[src/rtl/aes_round_ctrl.sv]
// aes_round_ctrl: sequencing controller for the word-serial AES round datapath.
// Accepts one 128-bit block, walks the datapath through the initial AddRoundKey
// and nr full rounds (four 32-bit words per round), then offers the ciphertext.
// Optional build macro: AES_ROUND_CTRL_PERF_EN adds blk_count / replay_count.
module aes_round_ctrl (
  input  logic         clk,
  input  logic         rst_n,
  input  logic         in_valid,
  output logic         in_ready,
  input  logic [127:0] in_data,
  input  logic [1:0]   in_mode,
  output logic         out_valid,
  input  logic         out_ready,
  output logic [127:0] out_data,
  output logic [3:0]   key_round,
  input  logic         key_valid,
  output logic [3:0]   dp_round,
  output logic [1:0]   dp_mode,
  output logic [1:0]   dp_width_sel,
  output logic [127:0] dp_data_in,
  input  logic [127:0] dp_data_out,
  output logic         busy
`ifdef AES_ROUND_CTRL_PERF_EN
  ,
  output logic [31:0]  blk_count,
  output logic [15:0]  replay_count
`endif
);

  typedef enum logic [1:0] {IDLE, ROUND0, RUN, DONE} state_e;

  state_e       state_q, state_d;
  logic [127:0] st_q, st_d;
  logic [3:0]   rnd_q, rnd_d;
  logic [3:0]   nr_q, nr_d;
  logic [1:0]   wd_q, wd_d;
  logic [1:0]   md_q, md_d;

  // Next-state decode; st only ever loads in_data or a finished datapath round
  always_comb begin
    state_d = state_q;
    st_d    = st_q;
    rnd_d   = rnd_q;
    nr_d    = nr_q;
    wd_d    = wd_q;
    md_d    = md_q;
    case (state_q)
      IDLE: begin
        if (in_valid) begin
          st_d    = in_data;
          rnd_d   = 4'd0;
          wd_d    = 2'd0;
          state_d = ROUND0;
          // mode 11 is folded onto AES-256 so the datapath never sees it
          case (in_mode)
            2'b00:   begin md_d = 2'b00; nr_d = 4'd10; end
            2'b01:   begin md_d = 2'b01; nr_d = 4'd12; end
            default: begin md_d = 2'b10; nr_d = 4'd14; end
          endcase
        end
      end
      ROUND0: begin
        if (key_valid) begin
          st_d    = dp_data_out;
          rnd_d   = 4'd1;
          wd_d    = 2'd0;
          state_d = RUN;
        end
      end
      RUN: begin
        // word counter free-runs: the datapath accumulator cannot pause, so a
        // missing key at the last word replays the whole round instead
        wd_d = wd_q + 2'd1;
        if (wd_q == 2'd3 && key_valid) begin
          st_d = dp_data_out;
          if (rnd_q == nr_q) state_d = DONE;
          else               rnd_d   = rnd_q + 4'd1;
        end
      end
      DONE: begin
        if (out_ready) state_d = IDLE;
      end
      default: state_d = IDLE;
    endcase
  end

  // State and working registers
  always_ff @(posedge clk or negedge rst_n) begin
    if (!rst_n) begin
      state_q <= IDLE;
      st_q    <= '0;
      rnd_q   <= 4'd0;
      nr_q    <= 4'd10;
      wd_q    <= 2'd0;
      md_q    <= 2'b00;
    end else begin
      state_q <= state_d;
      st_q    <= st_d;
      rnd_q   <= rnd_d;
      nr_q    <= nr_d;
      wd_q    <= wd_d;
      md_q    <= md_d;
    end
  end

  // All outputs decode from registers only
  assign in_ready     = (state_q == IDLE);
  assign out_valid    = (state_q == DONE);
  assign busy         = (state_q != IDLE);
  assign out_data     = st_q;
  assign dp_data_in   = st_q;
  assign dp_mode      = md_q;
  assign dp_round     = (state_q == RUN) ? rnd_q : 4'd0;
  assign key_round    = (state_q == RUN) ? rnd_q : 4'd0;
  assign dp_width_sel = (state_q == RUN) ? wd_q  : 2'd0;

`ifdef AES_ROUND_CTRL_PERF_EN
  logic [31:0] blk_q;
  logic [15:0] rep_q;
  logic        miss;

  assign miss = !key_valid &&
                ((state_q == ROUND0) || (state_q == RUN && wd_q == 2'd3));

  // Completed-block counter (wraps) and key-miss counter (saturates)
  always_ff @(posedge clk or negedge rst_n) begin
    if (!rst_n) begin
      blk_q <= '0;
      rep_q <= '0;
    end else begin
      if (state_q == DONE && out_ready) blk_q <= blk_q + 32'd1;
      if (miss && rep_q != 16'hFFFF)    rep_q <= rep_q + 16'd1;
    end
  end

  assign blk_count    = blk_q;
  assign replay_count = rep_q;
`endif

endmodule
[config.mk]
export PLATFORM = asap7
export DESIGN_NAME = aes_round_ctrl
export DESIGN_NICKNAME = d
export VERILOG_FILES = /design/src/rtl/aes_round_ctrl.sv
export SDC_FILE = /design/constraint.sdc
export NUM_CORES = 1
export LEC_CHECK = 0
export ABC_AREA = 1
export BUFFER_PORTS_ARGS = -buffer_cell BUFx2_ASAP7_75t_R
export CAP_MARGIN = 20
export CORE_MARGIN = 1.2
export CORE_UTILIZATION = 35
export CORNER = TC
export CTS_CLUSTER_DIAMETER = 50
export DETAILED_ROUTE_END_ITERATION = 16
export GPL_ROUTABILITY_DRIVEN = 0
export HOLD_SLACK_MARGIN = 8.0
export PLACE_DENSITY = 0.75
export SYNTH_ARGS = -nofsm -noshare
export SYNTH_HDL_FRONTEND = slang
export SYNTH_SLANG_ARGS = --single-unit
[constraint.sdc]
# times in ps, capacitances in fF
create_clock -name clk -period 402 [get_ports clk]
set_clock_uncertainty 15 [all_clocks]
set_input_delay 80.4 -clock clk [delete_from_list [all_inputs] [get_ports clk]]
set_output_delay 80.4 -clock clk [all_outputs]
set_load 1 [all_outputs]
==> metrics.md, run 1 <==
| Metric | Value |
|---|---|
| Outcome | complete, no violations |
| Clock latency on the worst-skew pair | 85 ps |
| M4 Track Usage GR | 4.618% |
| Drt drc | 0 |
| Die Wd | 22.07 microns |
| Core Util, Final | 49.60% |
| Setup TNS | 0 ps |
| M4 Wirelength | 591 microns |
| # clock sinks | 140 |
| WL/cell | 2.126 microns |
| First-pass GRT wire length | 6.081 mm |
| Drt total wl | 4.029 mm |
| Die height | 22.07 microns |
| Commonest non-fill, non-tap cells in the layout | BUFx2, OAI21x1, INVx1, NAND2x1 |
| Power Dens Cells | 19,960 nW/um^2 |
| Area post-placement | 173.3 sq um |
| Clock-pin slew on the worst setup and hold paths | 17 ps |
| M2 Routed Length | 1.343 mm |
| RSZ-0062 raised after global routing | false |
| Port Buf Inserts | 533 |
| Yosys reg bits | 140 |
| Synth Area per Inst | 0.1260 sq um |
| DR iter-0 viols | 213 |
| Max Slew Vio Count | 0 |
| Top FF cell, synth | DFFASRHQNx1 |
| Setup crit end kind | register |
| Least-Margin Pin Slew | 265.2 ps |
| Htree depth | 4 |
| Max Buffers Root-to-Sink | 2 |
| Leakage power | 133.3 nW |
| Yosys top cell area share | 39.19% |
| TritonCTS clock tree | done |
| Asr flop ratio synth | 100.0% |
| Crit path DAT | 434 ps |
| Core area | 381.1 sq um |
| Critical path class | reg -> reg |
| Post-DP HPWL | 3.129 mm |
| M2 Use GR | 20.80% |
| Fin. Hold Viols | 0 |
| Final Cycle Share | 96.59% |
| Mapped Cells | 1,075 |
| Vias in the first global route | 11,582 |
| All-Layer GR Usage | 9.711% |
| Ant diodes | 0 |
| Largest net degree at the start of global routing | 67 |
| Slew Limit Headroom | 17.12% |
| Sequential fraction of the synthesis area | 39.19% |
| Max-cap violations | 0 |
| Synth area leader | DFFASRHQNx1 |
| GRT busiest layer | M2 |
| Mapped Area | 135.4 sq um |
| Rows | 72 |
| Worst Path Required | 447 ps |
| Startpoint Class | register |
| Post_cts resized | 0 |
| Commonest non-fill, non-tap cell in the layout | BUFx2 |
| Drt first pass iters | 4 |
| Via Count | 12,315 |
| Synth warn | 1 |
| Gr ovfl total | 0 |
| Top cells by area, synth | DFFASRHQNx1, OAI21x1, BUFx2 |
| FILL cells | 1,837 |
| Clk root buf | BUFx4 |
| Fin area | 189.0 sq um |
| Post-route ant nets | 0 |
| Io pins | 534 |
| Via/cell ratio | 6.499 |
| Worst vdd ir | 0.009310 V |
| Total chip power | 3.773 mW |
| Share of cells above drive strength 1 | 43.06% |
| Class of the worst hold path | in -> reg |
| Nets | 2,001 |
| Crit path time final | 388.3 ps |
| Area Overhead vs Synth | 39.57% |
| Clock buffer count from CTS | 17 |
| M3 wire length | 1.796 mm |
| Max Fclk | 2575 MHz |
| Final setup violation count | 0 |
| M3 Usage GRT | 18.18% |
| Initial Utilization | 35.54% |
| Max FO, Critical Path | 62 |
| Synth unique cells | 23 |
| Die ar. | 487.1 sq um |
cell families after synthesis:
logic type,share of synthesized area (%)
compound gates,31.74
xor+xnor,0.4737
buf+inv,16.43
flops,39.19
other cells,0.03230
simple gates,12.13
layout make-up:
type | count | area (sq um) | share of cell area, %
clock inverters | 6 | 0.5395 | 0.2854
flip-flops and latches | 140 | 53.07 | 28.08
well taps | 144 | 4.199 | 2.222
inverters | 148 | 6.517 | 3.448
multi-input cells | 582 | 60.06 | 31.77
clock buffers | 26 | 4.884 | 2.584
repair buffers | 709 | 53.61 | 28.37
tie cells | 140 | 6.124 | 3.240
report_power, final:
part,total (mW),switching (mW),internal (mW)
clock,0.422,0.168,0.254
combinational,2.53,1.53,1.00
sequential,0.819,0.0687,0.750
critical path: stages, from the launching register on:
cell and delay, ps:
DFFASRHQNx1 81, BUFx3 34, NOR2x2 22, INVx3 14
NAND2x1 24, BUFx24 35, OAI21x1 33, OAI21x1 19
cell usage after synthesis, drive strengths merged (2+ instances only):
cell / number
AO21: 133
BUF: 204
AND3: 9
OAI21: 263
INV: 148
NAND2: 142
AOI21: 2
NAND3: 10
XOR2: 3
DFFASRHQN: 140
OA21: 3
NOR2: 14
worst paths after layout:
path                       depth (start not counted)                    from                           to  slack, ps
max                                                7  state_q[1]$_DFFE_PN0P_   dp_data_in[10]$_DFFE_PN0P_         14
min                                                4        dp_data_out[112]  dp_data_in[112]$_DFFE_PN0P_         14
max reg2reg                                        7  state_q[1]$_DFFE_PN0P_   dp_data_in[10]$_DFFE_PN0P_         14
min reg2reg                                        1  dp_mode[0]$_DFFE_PN0P_       dp_mode[0]$_DFFE_PN0P_         45
max in group asynchronous                          3                   rst_n  dp_data_in[106]$_DFFE_PN0P_        235
min in group asynchronous                          2                   rst_n          nr_q[2]$_DFFE_PN0P_         23
routing by layer:
layer	share of wire (%)	vias up
M7	0	-
M6	0	0
M3	45	1085
M5	7.4	0
M1	-	4491
M4	15	286
M2	33	6453
flip-flops by register name (all words and copies together), names as in the netlist:
signal / count
state_q: 2
rnd_q: 4
dp_data_in: 128
nr_q: 2
dp_mode: 2
wd_q: 2
stage by stage:
step           worst slack [ps]  instances  hold slack (ps)
2_1_floorplan             95.38       1214            38.73
3_3_place_gp              49.75       1722            43.56
3_5_place_dp              42.14       1722            45.30
4_1_cts                   1.098       1884            8.236
5_1_grt                   22.30       1895            8.133
6_report                  13.71       1895            13.84
repair_timing:
item | in CTS | in global routing
endpoints found under the setup margin | 0 | 10
hold endpoints to repair | 164 | 8
hold buffers | 130 | 8
setup buffers | 0 | 3
Note: power is estimated with default switching activity, not from simulation.
==> run 2, diff against run 1 <==
CTS_BUF_LIST = BUFx4_ASAP7_75t_R BUFx8_ASAP7_75t_R BUFx16f_ASAP7_75t_R   (was default)
CTS_CLUSTER_DIAMETER = 40   (was 50)
==> run 2 against run 1 <==
  * The flow now finishes with violations (negative setup slack)
  * Core utilization up 7.4 points
  * Critical path depth up 2
  * Total power is 20% higher
  * First-iteration DRC count rose by 6.6%
  * Fmax is 7.6% lower
  * Die area did not move
  * Worst hold slack worse by 1.1 ps
  * Sequential cell count did not move
  * Highest routed layer unchanged
==> metrics.md, run 2 (synthesis gave the netlist of run 1 again) <==
| Metric | Value |
|---|---|
| Crit path DAT | 491 ps (+58 ps) |
| Crit path time final | 420.2 ps (+31.87 ps) |
| Commonest non-fill, non-tap cell in the layout | BUFx2 |
| Failing checks | negative setup slack |
| Rows | 72 (unchanged) |
| CP Buf/Inv Count | 5 (+2) |
| DR iter-0 viols | 227 (+6.6%) |
| Total chip power | 4.518 mW (+20%) |
| Clock latency on the worst-skew pair | 108 ps (+23 ps) |
| Vias in the first global route | 12,817 (+11%) |
| Initial Utilization | 35.54% (unchanged) |
| Die Wd | 22.07 microns (unchanged) |
| Clock-pin slew on the worst setup and hold paths | 15 ps (-2 ps) |
| Power Dens Cells | 20,810 nW/um^2 (+4.2%) |
| Critical Path Max Stage Delay | 61 ps (-21 ps) |
| CP endpoint | dp_data_in[2]$_DFFE_PN0P_ |
| CP Cell Sequence | BUFx3 > NAND2x1 > BUFx6f > NAND2x1 > BUFx24 > OAI21x1 > BUFx2 > OAI21x1 > BUFx2 |
| Io pins | 534 (unchanged) |
| Post-route ant nets | 0 (unchanged) |
| R2R setup slack | -18 ps (-32 ps) |
| Least-Margin Pin Slew | 257.9 ps (-7.307 ps) |
| Post-DP HPWL | 3.129 mm (unchanged) |
| Core Util, Final | 56.98% (+7.4 points) |
| Drt drc | 0 (unchanged) |
| M2 Routed Length | 1.399 mm (+4.2%) |
| Pre-CTS setup slack | 42.14 ps (unchanged) |
| Hold path depth | 5 (+1) |
| Worst vdd ir | 0.009729 V (+4.5%) |
| Max layer used | M5 |
| Max Slew Vio Count | 0 (unchanged) |
| Max Buffers Root-to-Sink | 2 (unchanged) |
| Leakage power | 160.8 nW (+21%) |
| RSZ-0062 raised after global routing | false |
| Final Cycle Share | 104.5% (+7.9 points) |
| Class of the worst hold path | in -> reg |
| Fin. Hold Viols | 0 (unchanged) |
| Die height | 22.07 microns (unchanged) |
| Critical path class | reg -> reg |
| Worst Path Required | 473 ps (+26 ps) |
| Via/cell ratio | 6.285 (-3.3%) |
| Slew Limit Headroom | 19.40% (+2.3 points) |
| # clock sinks | 140 (unchanged) |
| Critical Path Stages | 9 (+2) |
| Reg-to-reg startpoint | state_q[1]$_DFFE_PN0P_ |
| Ant diodes | 0 (unchanged) |
| All-Layer GR Usage | 10.42% (+0.71 points) |
| Crit-path slowest cell | DFFASRHQNx1 |
| Max Fclk | 2380 MHz (-7.6%) |
| Via Count | 14,236 (+16%) |
| WL/cell | 2.031 microns (-4.5%) |
| Commonest non-fill, non-tap cells in the layout | BUFx2, OAI21x1, INVx1, NAND2x1 |
| Final cell count without fillers | 2,265 (+20%) |
| Outcome | complete, but fails checks |
| M4 Wirelength | 694 microns (+17%) |
| CP top delay family | buffers and inverters |
| Critical path startpoint | state_q[1]$_DFFE_PN0P_ |
| Clk root buf | BUFx4 |
| Drt first pass iters | 4 (unchanged) |
| Gr ovfl total | 0 (unchanged) |
| Clock buffer count from CTS | 17 (unchanged) |
| Share of cells above drive strength 1 | 52.99% (+9.9 points) |
| Largest net degree at the start of global routing | 67 (unchanged) |
| R2R Path End | dp_data_in[2]$_DFFE_PN0P_ |
| Core area | 381.1 sq um (unchanged) |
| M3 wire length | 2.203 mm (+23%) |
| Max FO, Critical Path | 62 (unchanged) |
| Port Buf Inserts | 533 (unchanged) |
| Max-cap violations | 0 (unchanged) |
| Nets | 2,371 (+18%) |
| Htree depth | 4 (unchanged) |
| Dpl cells | 1,722 (unchanged) |
| Worst Reg-to-Reg Cells | 9 (+2) |
| Post_cts resized | 0 (unchanged) |
| Startpoint Class | register |
| TritonCTS clock tree | done |
| Tightest hold margin | 12.71 ps (-1.130 ps) |
| Die ar. | 487.1 sq um (unchanged) |
| First-pass GRT wire length | 6.535 mm (+7.5%) |
| Area Overhead vs Synth | 60.35% |
| Drt total wl | 4.600 mm (+14%) |
| Setup crit end kind | register |
| Max FFs per register | 128 (unchanged) |
| Setup ws final | -18.15 ps (-31.87 ps) |
| Final setup violation count | 24 (+24) |
-- run 2: cell count changes in the layout (fill, tap and decap cells not counted) --
cell and change:
BUFx10 -21, BUFx16f +16, BUFx2 +370, BUFx3 -2
BUFx4 +2, INVx2 +5
-- run 2: repair_timing --
action / in CTS / in global routing
endpoints found under the hold margin: 187 / 98
setup buffers: 1 / 0
endpoints found under the setup margin: 10 / 0
hold buffers: 352 / 158
-- run 2: worst min-delay path by stage --
stage,slack [ps],end,from
2_1_floorplan,39,nr_q[1]$_DFFE_PN1P_,rst_n
3_5_place_dp,45,dp_mode[0]$_DFFE_PN0P_,dp_mode[0]$_DFFE_PN0P_
4_1_cts,-23,dp_data_in[57]$_DFFE_PN0P_,in_data[57]
3_3_place_gp,44,dp_mode[0]$_DFFE_PN0P_,dp_mode[0]$_DFFE_PN0P_
6_report,13,dp_data_in[62]$_DFFE_PN0P_,dp_data_out[62]
5_1_grt,7,dp_data_in[23]$_DFFE_PN0P_,dp_data_out[23]
-- run 2: per-layer routing --
metal,global-route usage (%),vias to the layer above
M6,0,0
M1,-,5231
M2,21.54,7376
M7,0,-
M5,4.362,0
M3,20.54,1320
M4,4.817,309
-- run 2: worst reg2reg max path, stage by stage, from the launching register on --
cell and delay [ps]:
DFFASRHQNx1 61, BUFx3 34, NAND2x1 20, BUFx6f 28, NAND2x1 30, BUFx24 35
OAI21x1 111, BUFx2 30, OAI21x1 11, BUFx2 23
-- run 2: final cells by class --
type	count	area (sq um)
inverter	148	6.517
sequential	140	53.07
tap	144	4.199
clock buffer	21	5.788
clock inverter	11	0.8311
multi-input combinational	582	60.06
tie	140	6.124
timing repair buffer	1079	80.55
fill	1599	163.9
-- run 2: where the power goes --
| part | switching (mW) | internal, mW |
|---|---|---|
| Combinational | 1.72 | 1.47 |
| Clock | 0.193 | 0.317 |
| Sequential | 0.0688 | 0.752 |
| Total | 1.98 | 2.54 |
-- run 2: through the flow --
stage / TNS, ps / instance area, sq um
2_1_floorplan: 0 / 141.5
3_3_place_gp: 0 / 173.3
3_5_place_dp: 0 / 173.3
4_1_cts: 0 / 205.6
5_1_grt: 0 / 217.1
6_report: -186.2 / 217.1
==> run 3, diff against run 2 <==
RECOVER_POWER = 25   (was default)
==> run 3 against run 2 <==
  * The flow still finishes with violations (negative setup slack)
  * Routed wire length grew 0.20%
  * Largest power group unchanged
  * Non-clock buffer count is the same
  * Register-to-register slack lost 3 ps
  * Sequential cell count is the same
  * Sequential share of layout area is essentially flat
  * Setup slack lost 3.4 ps
  * Critical path type unchanged
==> metrics.md, run 3 (synthesis gave the netlist of run 1 again) <==
| Metric | Value |
|---|---|
| Outcome | complete, but fails checks |
| Failing checks | negative setup slack |
| Vias in the first global route | 12,817 (unchanged) |
| # clock sinks | 140 (unchanged) |
| Largest net degree at the start of global routing | 67 (unchanged) |
| Fin. Hold Viols | 0 (unchanged) |
| Final Cycle Share | 105.4% (+0.85 points) |
| Die Wd | 22.07 microns (unchanged) |
| Pre-CTS setup slack | 42.14 ps (unchanged) |
| WL/cell | 2.035 microns (+0.20%) |
| Class of the worst hold path | in -> reg |
| Area Overhead vs Synth | 60.11% |
| Nets | 2,371 (unchanged) |
| Leakage power | 160.2 nW (-0.37%) |
| Post-route ant nets | 0 (unchanged) |
| Htree depth | 4 (unchanged) |
| Die height | 22.07 microns (unchanged) |
| Clock power share | 11.3% (about the same) |
| Total chip power | 4.519 mW (about the same) |
| Setup crit end kind | register |
| M4 Wirelength | 697 microns (+0.43%) |
| M3 wire length | 2.205 mm (about the same) |
| Setup TNS | -290.2 ps (-104.0 ps) |
| Clk root buf | BUFx4 |
| Worst Path Required | 473 ps (about the same) |
| Commonest non-fill, non-tap cell in the layout | BUFx2 |
| Sequential Power Share | 18.2% (about the same) |
| Switching power total | 1.982 mW (about the same) |
| Dpl cells | 1,722 (unchanged) |
| Gr ovfl total | 0 (unchanged) |
| Ant diodes | 0 (unchanged) |
| All-Layer GR Usage | 10.42% (unchanged) |
| Critical Path Max Stage Delay | 61 ps (about the same) |
| Rows | 72 (unchanged) |
| M2 Routed Length | 1.404 mm (+0.36%) |
| Critical path class | reg -> reg |
| Post-DP HPWL | 3.129 mm (unchanged) |
| Share of cells above drive strength 1 | 52.99% (unchanged) |
| Worst Reg-to-Reg Cells | 9 (unchanged) |
| RSZ-0062 raised after global routing | false |
| CP Cell Sequence | BUFx3 > NAND2x1 > BUFx6f > NAND2x1 > BUFx24 > OAI21x1 > BUFx2 > OAI21x1 > BUFx2 |
| Drt first pass iters | 4 (unchanged) |
| Crit path DAT | 495 ps (+3 ps) |
| Clock-pin slew on the worst setup and hold paths | 15 ps (about the same) |
| Slew Limit Headroom | 16.68% (-2.7 points) |
| DR iter-0 viols | 227 (unchanged) |
| Die ar. | 487.1 sq um (unchanged) |
| First-pass GRT wire length | 6.535 mm (unchanged) |
| Post_cts resized | 0 (unchanged) |
| Max-cap violations | 0 (unchanged) |
| Setup ws final | -21.58 ps (-3.420 ps) |
| Commonest non-fill, non-tap cells in the layout | BUFx2, OAI21x1, INVx1, NAND2x1 |
| Max FO, Critical Path | 62 (unchanged) |
| Via/cell ratio | 6.296 (+0.17%) |
| TritonCTS clock tree | done |
| Final cell count without fillers | 2,265 (unchanged) |
| Initial Utilization | 35.54% (unchanged) |
| R2R setup slack | -22 ps (-3 ps) |
| Max FFs per register | 128 (unchanged) |
| Final setup violation count | 30 (+25%) |
| Max Slew Vio Count | 0 (unchanged) |
| Startpoint Class | register |
| Max Buffers Root-to-Sink | 2 (unchanged) |
| Internal power | 2.537 mW (about the same) |
| Power Dens Cells | 20,840 nW/um^2 (+0.17%) |
| Io pins | 534 (unchanged) |
| Tightest hold margin | 12.78 ps (+0.07280 ps) |
| Max Fclk | 2361 MHz (-0.81%) |
| Port Buf Inserts | 533 (unchanged) |
| Least-Margin Pin Slew | 266.6 ps (+8.701 ps) |
| Crit path time final | 423.6 ps (+3.420 ps) |
| Sequential Area | 53.07 sq um (unchanged) |
| Drt total wl | 4.609 mm (+0.20%) |
| Hold path depth | 5 (unchanged) |
| Multi-input gate area | 60.06 sq um (unchanged) |
| FILL cells | 1,604 (+0.31%) |
| Worst vdd ir | 0.009732 V (about the same) |
| Crit-path slowest cell | DFFASRHQNx1 |
| Sw Share | 43.86% (about the same) |
| Clock buffer count from CTS | 17 (unchanged) |
| Drt drc | 0 (unchanged) |
| Via Count | 14,260 (+0.17%) |
| Core area | 381.1 sq um (unchanged) |
| Comb power frac | 70.5% (about the same) |
| Clock latency on the worst-skew pair | 108 ps (about the same) |
==> run 3: changes by cell type in the layout (fill, tap and decap cells not counted) <==
cell and change:
BUFx10 -2, BUFx4 -1, BUFx3 -2, BUFx2 +5
==> run 3: path summary, 6_finish.rpt <==
path | from | end
min | in_mode[0] | dp_mode[0]$_DFFE_PN0P_
min reg2reg | dp_mode[0]$_DFFE_PN0P_ | dp_mode[0]$_DFFE_PN0P_
min in group asynchronous | rst_n | dp_data_in[28]$_DFFE_PN0P_
max reg2reg | state_q[1]$_DFFE_PN0P_ | dp_data_in[2]$_DFFE_PN0P_
max | state_q[1]$_DFFE_PN0P_ | dp_data_in[2]$_DFFE_PN0P_
max in group asynchronous | rst_n | dp_data_in[106]$_DFFE_PN0P_
==> run 3: layout make-up <==
type / count / share of cell area (%)
Tie cell: 140 / 2.824
Multi-Input combinational cell: 582 / 27.70
Clock inverter: 11 / 0.3833
Sequential cell: 140 / 24.48
Inverter: 148 / 3.006
Timing Repair Buffer: 1079 / 37.00
Tap cell: 144 / 1.937
Clock buffer: 21 / 2.670
==> run 3: what timing repair did <==
action	CTS	global route
hold buffers	352	158
hold endpoints to repair	187	98
setup buffers	1	0
endpoints found under the setup margin	10	0
==> run 3: stage by stage <==
| step | util [%] | instance area, sq um |
|---|---|---|
| after floorplan | - | 141.5 |
| after global placement | 45.47 | 173.3 |
| after detailed placement | 45.47 | 173.3 |
| after CTS | 53.96 | 205.6 |
| after global routing | 56.90 | 216.8 |
| final | 56.90 | 216.8 |
==> run 3: power groups by stage <==
stage          clock (mW)  combinational (mW)  sequential [mW]
6_report            0.511                3.19            0.821
5_1_grt             0.532                3.34            0.831
4_1_cts             0.517                2.97            0.819
3_5_place_dp            0                2.50            0.832
3_3_place_gp            0                2.47            0.829
2_1_floorplan           0                2.02            0.820
==> run 3: per-layer routing <==
layer	vias up	part of all wire, %	global-route usage [%]
M7	-	0	0
M6	0	0	0
M5	0	6.6	4.362
M4	320	15	4.817
M3	1338	48	20.54
M2	7371	30	21.54
M1	5231	-	-
==> run 3: worst max-delay path: cells and delay by family (launching register included) <==
kind,cells,cell delay (ps)
flops,1,61
buf+inv,5,150
compound gates,2,41
simple gates,2,47
